===== config.mk =====
export PLATFORM = asap7
export DESIGN_NAME = poly_store
export DESIGN_NICKNAME = d
export VERILOG_FILES = /design/src/rtl/poly_store.sv
export SDC_FILE = /design/constraint.sdc
export NUM_CORES = 1
export LEC_CHECK = 0
export BUFFER_PORTS_ARGS = -buffer_cell BUFx2_ASAP7_75t_R
export CAP_MARGIN = 25
export CORE_MARGIN = 2
export CORE_UTILIZATION = 30
export CORNER = WC
export DETAILED_ROUTE_END_ITERATION = 8
export PLACE_DENSITY = 0.53
export SYNTH_ARGS = -nofsm -noshare
export SYNTH_HDL_FRONTEND = slang
export SYNTH_SLANG_ARGS = --single-unit

===== constraint.sdc =====
# times in ps, capacitances in fF
create_clock -name clk -period 505 [get_ports clk]
set_input_delay 75.75 -clock clk [delete_from_list [all_inputs] [get_ports clk]]
set_output_delay 75.75 -clock clk [all_outputs]
set_load 1 [all_outputs]

===== src/rtl/poly_store.sv =====
// Single-polynomial coefficient store: serial load, serial unload, parallel view.
// Coefficient i lives in poly_reg[i*b +: b]; the FSM walks one shared slot counter.
module poly_store #(
   parameter int p    = 17,
   parameter int N    = 8,
   parameter int logN = 3,
   parameter int b    = 5,
   parameter int Nb   = N*b
) (
   input  logic          clk,
   input  logic          reset,
   input  logic          WRITE,
   input  logic          data_in_ready,
   input  logic [b-1:0]  data_in,
   input  logic          READ,
   output logic          data_out_ready,
   output logic [b-1:0]  data_out,
   output logic [Nb-1:0] poly_reg
);

   if ((1 << logN) < N || p < 2) begin : g_param_chk
      $error("poly_store: logN too small for N, or modulus p below 2");
   end

   typedef enum logic [1:0] {IDLE, LOAD, UNLOAD} state_t;

   state_t          r_state, w_next;
   logic [logN-1:0] r_cnt;
   logic            w_last;
   logic            w_adv;
   logic [b-1:0]    w_slot;

   assign w_last = (r_cnt == logN'(N-1));
   assign w_adv  = ((r_state == LOAD) && data_in_ready) || (r_state == UNLOAD);

   always_comb begin
      w_slot = '0;
      for (int i = 0; i < N; i++)
         if (r_cnt == logN'(i)) w_slot = poly_reg[i*b +: b];
   end

   always_comb begin
      w_next = r_state;
      case (r_state)
         IDLE:    if (WRITE) w_next = LOAD;
                  else if (READ) w_next = UNLOAD;
         LOAD:    if (data_in_ready && w_last) w_next = IDLE;
         UNLOAD:  if (w_last) w_next = IDLE;
         default: w_next = IDLE;
      endcase
   end

   always_ff @(posedge clk or negedge reset) begin
      if (!reset) r_state <= IDLE;
      else        r_state <= w_next;
   end

   // Counter wraps to 0 on the last word so a new session always starts at slot 0.
   always_ff @(posedge clk or negedge reset) begin
      if (!reset)                r_cnt <= '0;
      else if (r_state == IDLE)  r_cnt <= '0;
      else if (w_adv)            r_cnt <= w_last ? '0 : r_cnt + 1'b1;
   end

   always_ff @(posedge clk or negedge reset) begin
      if (!reset) begin
         data_out_ready <= 1'b0;
         data_out       <= '0;
      end else begin
         data_out_ready <= (r_state == UNLOAD);
         data_out       <= (r_state == UNLOAD) ? w_slot : '0;
      end
   end

   always_ff @(posedge clk or negedge reset) begin
      if (!reset) poly_reg <= '0;
      else if ((r_state == LOAD) && data_in_ready) begin
         for (int i = 0; i < N; i++)
            if (r_cnt == logN'(i)) poly_reg[i*b +: b] <= data_in;
      end
   end

endmodule


==> summary.txt, run 1 <==
Power
  • LEAKAGE: 416 nW
  • Sw Share: 37.8%
  • Clk pwr share: 10.9%
  • Combinational power share: 51.7%
  • P_int: 0.000311 W
  • Maximum VDD drop: 2.03 mV
  • Seq pwr share: 37.4%
  • Sw Pwr: 0.000189 W
  • PwrDens: 10,500 nW/um^2

Clocking
  • Number of post-CTS setup repair buffers: 0
  • CTS tree: done
  • CTS Hold Bufs: 0
  • Clk root buf: BUFx4
  • H-tree levels: 2
  • Cts bufs inserted: 5
  • Reg clk slew, reported paths: 42 ps
  • Clk buf depth: 2
  • Skew-Pair Late Insertion Delay: 86 ps
  • CTS sink cnt: 51
  • Post-CTS resize count: 0

Layout
  • Final nets: 399
  • Inserted Diodes: 0
  • Synthesis-to-finish area growth: 19.9%
  • FF/Latch Area: 19.3 um^2
  • Final core occ: 36.8%
  • Max FFs per register: 40
  • Fillers: 690
  • Area of the multi-input gates: 16.0 um^2
  • Fraction of layout cells with a size suffix above 1: 34.4%

Floorplan
  • Die span in y: 15.5 um
  • Die ar.: 241 um^2
  • Core area: 130 um^2
  • I/O pin count: 56
  • Starting Density: 30.7%
  • Rows: 42
  • Die width: 15.5 um

Critical path
  • Critical-path cell list: BUFx2 > AND2x2 > AO21x1 > OA211x2 > AOI21x1 > AO32x1
  • Reg-to-reg startpoint: r_cnt[2]
  • Crit start category: flop
  • CP max-delay cell: DFFASRHQNx1
  • CP startpoint: r_cnt[2]
  • Slowest stage delay, CP: 126 ps
  • CP Class: reg -> reg
  • Worst Path Max Fanout: 14
  • Critical Path Sink Type: flop
  • Crit path DAT: 483 ps
  • Required time of the critical path: 563 ps

Timing
  • Max_slew headroom: 40.3%
  • Period Utilization, post-route: 84.1%
  • Clock skew: 5.97 ps
  • Final Hold Vio Count: 0
  • Setup-violating endpoint count in the final report: 0
  • Slew of the pin with the lowest slew margin: 191 ps
  • Hold_ws: 12.3 ps
  • Final setup TNS: 0 ps
  • Min cycle time layout: 425 ps
  • Slew Viols, Final: 0
  • RSZ-0062 raised after global routing: no
  • Fmax: 2350 MHz

Global routing
  • Routing usage on M2: 11.7%
  • Grt peak-use layer: M2
  • GR M3 Demand/Resource: 9.03%
  • Largest net degree at the start of global routing: 28
  • Vias in the first global route: 2,642
  • M4 Usage GRT: 2.11%
  • GR Util All Layers: 4.90%
  • GRT overflow: 0
  • First-pass GRT wire length: 1.49 mm

Routing
  • Total number of vias: 2,943
  • Post-DR vias/cell: 6.21
  • DRT Pass-1 Iters: 2
  • WL per Instance: 2.07 um
  • Final WL: 983 um
  • Remaining antenna violation count after routing: 0
  • Initial DRC Count: 66
  • Detailed-route DRC error count: 0

Placed design
  • Placer congestion estimate: 0.557
  • IO Port Bufs: 55
  • DP Wirelength: 741 um

Synthesis
  • Post-Syn Area: 39.9 um^2
  • Syn Area/Cell: 0.136 um^2
  • Sequential share of the synthesized area: 48.4%
  • Distinct cells, synth: 25
  • #FFs+latches synth: 51
  • Cell count after synthesis: 294
  • Fraction of registers with async set/reset: 100%
  • Yosys top cell area share: 48.4%
  • Largest area contributor in the netlist: DFFASRHQNx1
  • Top FF cell, synth: DFFASRHQNx1
  • Synth area leaders: DFFASRHQNx1, OA21x2, NAND2x1, INVx1, OR3x1
  • Ys Warns: 1

Hold path
  • Hold/Removal Path Class: in -> async

Job
  • Max Cap Viol: 0

Status
  • Status: finished, final reports clean
cells in the final DEF (no fill, tap or decap), drive strengths merged:
cell type  netlist  routed
BUF             22      68
INV             55      55
DFFASRHQN       51      51
TIEHI            1      51
NAND2           46      46
OA21            43      43
OR3             21      21
AO21            18      18
OA211           11      11
AND2             4       4
OR2              4       4
AOI21            4       4
AND3             3       3
AO32             3       3
NOR2             3       3
AOI221           2       2
OAI21            1       1
OR4              1       1
AO222            1       1
synth_stat cells, types with 2 or more instances:
library cell / instances
DFFASRHQNx1: 51
NOR2x1: 2
BUFx3: 9
OA21x2: 43
AND3x1: 3
AOI221x1: 2
BUFx2: 8
AND2x2: 4
BUFx6f: 4
OR2x2: 4
OA211x2: 11
AOI21x1: 4
OR3x1: 21
INVx1: 53
AO21x1: 18
AO32x1: 3
NAND2x1: 46
final timing paths:
path | to | slack (ps) | depth (start not counted)
max in group asynchronous | poly_reg[7] | 342 | 2
max reg2reg | data_out[4] | 80 | 6
min reg2reg | poly_reg[33] | 103 | 2
max | data_out[4] | 80 | 6
min in group clk | r_state[0] | 36 | 2
min | poly_reg[33] | 12 | 1
stage by stage:
stage / total power, W / std cells / setup WS (ps) / instance area, um^2
after floorplan: 0.000393 / 344 / 139 / 42.1
after global placement: 0.000450 / 466 / 95.1 / 46.9
after detailed placement: 0.000451 / 466 / 90.6 / 46.9
after CTS: 0.000505 / 474 / 83.2 / 47.8
after global routing: 0.000524 / 474 / 69.4 / 47.8
final: 0.000501 / 474 / 80.2 / 47.8
logic make-up after synthesis:
| group | Yosys count | share of synthesized area [%] |
|---|---|---|
| compound gates | 83 | 22.0 |
| buf+inv | 77 | 11.3 |
| flops | 51 | 48.4 |
| other cells | 1 | 0.110 |
| simple gates | 82 | 18.2 |
power by group through the flow:
stage | Sequential [W] | Combinational [W] | Clock, W
2_1_floorplan | 0.000180 | 0.000213 | 0
4_1_cts | 0.000188 | 0.000261 | 0.0000560
5_1_grt | 0.000191 | 0.000275 | 0.0000583
3_3_place_gp | 0.000191 | 0.000259 | 0
6_report | 0.000188 | 0.000259 | 0.0000547
3_5_place_dp | 0.000191 | 0.000260 | 0
routing by layer:
layer | up-vias | wire length [um] | part of all wire [%]
M4 | 32 | 88 | 9.0
M3 | 168 | 438 | 45
M5 | 0 | 29 | 3.0
M1 | 1075 | - | -
M6 | 0 | 0 | 0
M7 | - | 0 | 0
M2 | 1668 | 427 | 43
worst max-delay path, delay by kind of cell (launching register included):
family / cells / cell delay, ps
AO/OA/AOI/OAI: 4 / 152
flip-flops: 1 / 126
buffers and inverters: 1 / 71
AND/OR/NAND/NOR: 1 / 45
final cells by class:
cell class / instances / area share, %
sequential: 51 / 40.4
multi-input combinational: 165 / 33.5
timing repair buffer: 60 / 9.27
inverter: 55 / 5.12
tap: 84 / 5.12
tie: 51 / 4.66
clock buffer: 8 / 1.95
(Power assumes the default switching activity.)
==> run 2, diff against run 1 <==
ABC_AREA = 1   (was not set)
clock period = 400 ps   (was 505 ps; I/O delays follow)
==> summary.txt, run 2 <==
Routing
  • Initial DRC Count: 67
  • Post-DR vias/cell: 5.72
  • Remaining antenna violation count after routing: 0
  • Final WL: 947 um
  • Total number of vias: 2,803
  • Detailed-route DRC error count: 0
  • DRT Pass-1 Iters: 2
  • WL per Instance: 1.93 um

Timing
  • Min cycle time layout: 386 ps
  • Final Hold Vio Count: 0
  • Final setup TNS: 0 ps
  • Hold_ws: 20.0 ps
  • Slew of the pin with the lowest slew margin: 266 ps
  • Period Utilization, post-route: 96.5%
  • Max_slew headroom: 16.8%
  • Fmax: 2590 MHz
  • Setup ws final: 13.9 ps
  • RSZ-0062 raised after global routing: no
  • Setup-violating endpoint count in the final report: 0
  • Clock skew: 6.01 ps
  • Slew Viols, Final: 0

Layout
  • Synthesis-to-finish area growth: 20.7%
  • Inserted Diodes: 0
  • Final nets: 413
  • Commonest cells after routing, fill and taps aside: BUFx2, INVx1, DFFASRHQNx1, TIEHIx1, NOR2x1
  • Fraction of layout cells with a size suffix above 1: 26.2%
  • Final instance area: 51.8 um^2
  • Max FFs per register: 40
  • Commonest non-fill, non-tap cell in the layout: BUFx2

Floorplan
  • Rows: 43
  • Die width: 16.0 um
  • Die ar.: 254 um^2
  • Die span in y: 16.0 um
  • Core area: 138 um^2
  • I/O pin count: 56
  • Starting Density: 31.1%

Synthesis
  • Distinct cells, synth: 33
  • Largest area contributor in the netlist: DFFASRHQNx1
  • Count leader, synth: INVx1
  • Syn Area/Cell: 0.147 um^2
  • Yosys top cell area share: 45.1%
  • Post-synthesis simple-gate area fraction: 28.9%
  • Fraction of registers with async set/reset: 100%
  • Post-synth top cells: INVx1, DFFASRHQNx1, NOR2x1
  • Top FF cell, synth: DFFASRHQNx1
  • #FFs+latches synth: 51
  • Xor/xnor share of the synthesized area: 0.374%
  • Cell count after synthesis: 292
  • Fraction of the mapped netlist area in adder cells: 0%
  • Synth area leaders: DFFASRHQNx1, NOR2x1, NAND3x1, AO21x1, INVx1
  • Post-Syn Area: 42.9 um^2
  • Sequential share of the synthesized area: 45.1%
  • Compound-Gate Fraction of Synth Area: 15.3%
  • Largest family of logic cells by synthesized area: simple AND/OR/NAND/NOR gates
  • Ys Warns: 1

Clocking
  • H-tree levels: 2
  • Clk root buf: BUFx4
  • Reg clk slew, reported paths: 42 ps
  • Skew-Pair Late Insertion Delay: 85 ps
  • CTS tree: done
  • Clk buf depth: 2
  • CTS sink cnt: 51
  • Cts bufs inserted: 5

Critical path
  • CP Class: reg -> reg
  • Required time of the critical path: 458 ps
  • Critical Path Sink Type: flop
  • Crit start category: flop
  • Worst Path Max Fanout: 10
  • R2R depth: 6
  • R2R setup slack: 14 ps
  • Crit path DAT: 444 ps

Power
  • LEAKAGE: 465 nW
  • Overall Power: 0.000582 W
  • PwrDens: 11,200 nW/um^2
  • Maximum VDD drop: 3.10 mV

Placed design
  • Pre-CTS setup slack: 12.5 ps
  • DP Wirelength: 736 um
  • Post-DP Area: 50.5 um^2
  • Placer congestion estimate: 0.555
  • IO Port Bufs: 55

Global routing
  • GRT overflow: 0
  • GR Util All Layers: 4.58%
  • Largest net degree at the start of global routing: 52
  • First-pass GRT wire length: 1.43 mm
  • Vias in the first global route: 2,511

Job
  • Max Cap Viol: 0

Hold path
  • Hold/Removal Path Class: in -> async

Status
  • Status: finished, final reports clean
## run 2: final timing paths
path                           endpoint    startpoint
setup / recovery           poly_reg[20]      r_cnt[0]
hold / removal             poly_reg[22]         reset
setup reg to reg           poly_reg[20]      r_cnt[0]
hold reg to reg             data_out[4]  poly_reg[39]
max in group asynchronous   poly_reg[6]         reset
min in group clk             r_state[1]          READ
## run 2: critical path, cell delays in order (launching register included)
cell and delay (ps):
DFFASRHQNx1 137, BUFx3 48, AND2x6 49, NAND2x2 25, OR2x6 52, NOR2x1 18
AO21x2 26
## run 2: power by group
part | internal [W] | switching [W] | leakage (nW)
Combinational | 0.000127 | 0.000186 | 339
Sequential | 0.000175 | 0.0000225 | 110
Clock | 0.0000328 | 0.0000369 | 15.8
## run 2: final cells by class
class                           count  area, um^2
Fill cell                         686        86.2
Sequential cell                    51        19.3
Multi-Input combinational cell    170        19.2
Timing Repair Buffer               63        4.65
Inverter                           61        2.86
Tap cell                           86        2.51
Tie cell                           51        2.23
Clock buffer                        8       0.933
## run 2: repair_timing
action                                  4_1_cts  5_1_grt
hold buffers                                  2        0
gates resized for setup                       0        2
endpoints found under the hold margin         2        0
endpoints found under the setup margin        0        6
setup buffers                                 0        1
## run 2: layer usage
metal,wire (um),track usage (%),vias to the layer above
M1,-,-,1079
M2,401,10.6,1569
M3,433,8.71,116
M4,69,1.62,39
M5,42,1.37,0
M6,0,0,0
M7,0,0,-
## run 2: cells by family (layout without fill, tap and decap cells)
logic type	count (synthesis)	in the layout
AO/OA/AOI/OAI	63	63
flip-flops	51	51
AND/OR/NAND/NOR	106	106
XOR/XNOR	1	1
buffers and inverters	70	132
other	1	51
## run 2: metrics by stage
step | util, % | std cells
finish | 37.5 | 490
global route | 37.5 | 490
CTS | 37.4 | 489
detailed placement | 36.6 | 479
global placement | 36.6 | 479
floorplan | - | 342
==> run 3, diff against run 2 <==
RECOVER_POWER = 100   (was not set)
==> summary.txt, run 3 (synthesis results as in run 2) <==
Status
  • Status: finished with violations
  • Failing checks: max-slew violations

Timing
  • Slew of the pin with the lowest slew margin: 362 ps
  • Final setup TNS: 0 ps
  • Final Hold Vio Count: 0
  • Min cycle time layout: 390 ps
  • Max_slew headroom: -13.2%
  • Slew Viols, Final: 52
  • Fmax: 2570 MHz
  • Period Utilization, post-route: 97.4%
  • Clock skew: 6.61 ps
  • Setup-violating endpoint count in the final report: 0
  • RSZ-0062 raised after global routing: no

Global routing
  • Vias in the first global route: 2,511
  • Largest net degree at the start of global routing: 52
  • First-pass GRT wire length: 1.43 mm
  • GR Util All Layers: 4.58%
  • GRT overflow: 0

Layout
  • Final nets: 413
  • Fraction of layout cells with a size suffix above 1: 26.2%
  • Commonest non-fill, non-tap cell in the layout: BUFx2
  • Inserted Diodes: 0
  • Synthesis-to-finish area growth: 20.7%
  • Commonest cells after routing, fill and taps aside: BUFx2, INVx1, DFFASRHQNx1, TIEHIx1, NOR2x1
  • Max FFs per register: 40

Clocking
  • Clk root buf: BUFx4
  • Skew-Pair Late Insertion Delay: 85 ps
  • CTS tree: done
  • Reg clk slew, reported paths: 44 ps
  • Clk buf depth: 2
  • Cts bufs inserted: 5
  • CTS sink cnt: 51
  • H-tree levels: 2

Critical path
  • Crit path DAT: 447 ps
  • Crit start category: flop
  • Required time of the critical path: 457 ps
  • CP Class: reg -> reg
  • Critical Path Sink Type: flop
  • Worst Path Max Fanout: 10
  • R2R setup slack: 10 ps

Routing
  • Initial DRC Count: 51
  • DRT Pass-1 Iters: 3
  • Routed wl M3: 433 um
  • WL per Instance: 1.93 um
  • Final WL: 947 um
  • M4 wire length: 70 um
  • Total number of vias: 2,786
  • Remaining antenna violation count after routing: 0
  • Detailed-route DRC error count: 0
  • Routed length on M2: 402 um
  • Post-DR vias/cell: 5.69

Power
  • Maximum VDD drop: 3.10 mV
  • P_int: 0.000335 W
  • Sw Share: 42.3%
  • Sw Pwr: 0.000245 W
  • Seq pwr share: 34.1%
  • Combinational power share: 53.9%
  • PwrDens: 11,200 nW/um^2
  • Clk pwr share: 12.0%
  • Overall Power: 0.000581 W
  • LEAKAGE: 465 nW

Floorplan
  • I/O pin count: 56
  • Starting Density: 31.1%
  • Die span in y: 16.0 um
  • Die width: 16.0 um
  • Die ar.: 254 um^2
  • Rows: 43
  • Core area: 138 um^2

Placed design
  • IO Port Bufs: 55
  • Placer congestion estimate: 0.555
  • DP Wirelength: 736 um

Job
  • Max Cap Viol: 0

Hold path
  • Hold/Removal Path Class: in -> reg
run 3: area by class of cell:
class | count | area [um^2]
clock buffers | 8 | 0.933
fillers | 687 | 86.2
inverters | 61 | 2.86
multi-input cells | 170 | 19.2
flip-flops and latches | 51 | 19.3
well taps | 86 | 2.51
tie cells | 51 | 2.23
repair buffers | 63 | 4.62
run 3: repair_timing:
item	CTS	global route
hold endpoints to repair	2	0
resized for setup	0	2
hold buffers	2	0
setup buffers	0	1
endpoints found under the setup margin	0	6
run 3: final timing paths:
check / depth (start not counted) / endpoint / startpoint
min in group asynchronous: 2 / poly_reg[21] / reset
worst max register to register: 6 / poly_reg[20] / r_cnt[0]
worst min-delay path: 3 / r_state[1] / READ
max in group asynchronous: 2 / data_out[2] / reset
worst min register to register: 2 / data_out[4] / poly_reg[39]
worst max-delay path: 6 / poly_reg[20] / r_cnt[0]
run 3: metrics by stage:
stage	utilization [%]	instance area, um^2	worst slack [ps]	hold WS [ps]	cells
floorplan	-	45.1	31.5	31.8	342
global placement	36.6	50.5	20.3	97.4	479
detailed placement	36.6	50.5	12.5	97.8	479
CTS	37.4	51.6	9.11	23.4	489
global route	37.5	51.7	1.34	22.0	490
finish	37.5	51.7	10.5	24.7	490
run 3: metal layers:
metal | vias up | track usage (%) | share of wire [%]
M7 | - | 0 | 0
M6 | 0 | 0 | 0
M5 | 0 | 1.37 | 4.3
M4 | 37 | 1.62 | 7.4
M3 | 116 | 8.71 | 46
M2 | 1554 | 10.6 | 42
M1 | 1079 | - | -
run 3: worst max-delay path, stage by stage (launching register included):
cell,delay (ps)
DFFASRHQNx1,137
BUFx2,51
AND2x6,50
NAND2x2,25
OR2x6,52
NOR2x1,18
AO21x2,26
run 3: power by group through the flow:
stage,Combinational [W],Clock [W],Sequential [W]
floorplan,0.000249,0,0.000201
global placement,0.000315,0,0.000202
detailed placement,0.000316,0,0.000202
CTS,0.000317,0.0000706,0.000199
global route,0.000335,0.0000741,0.000201
finish,0.000313,0.0000694,0.000198
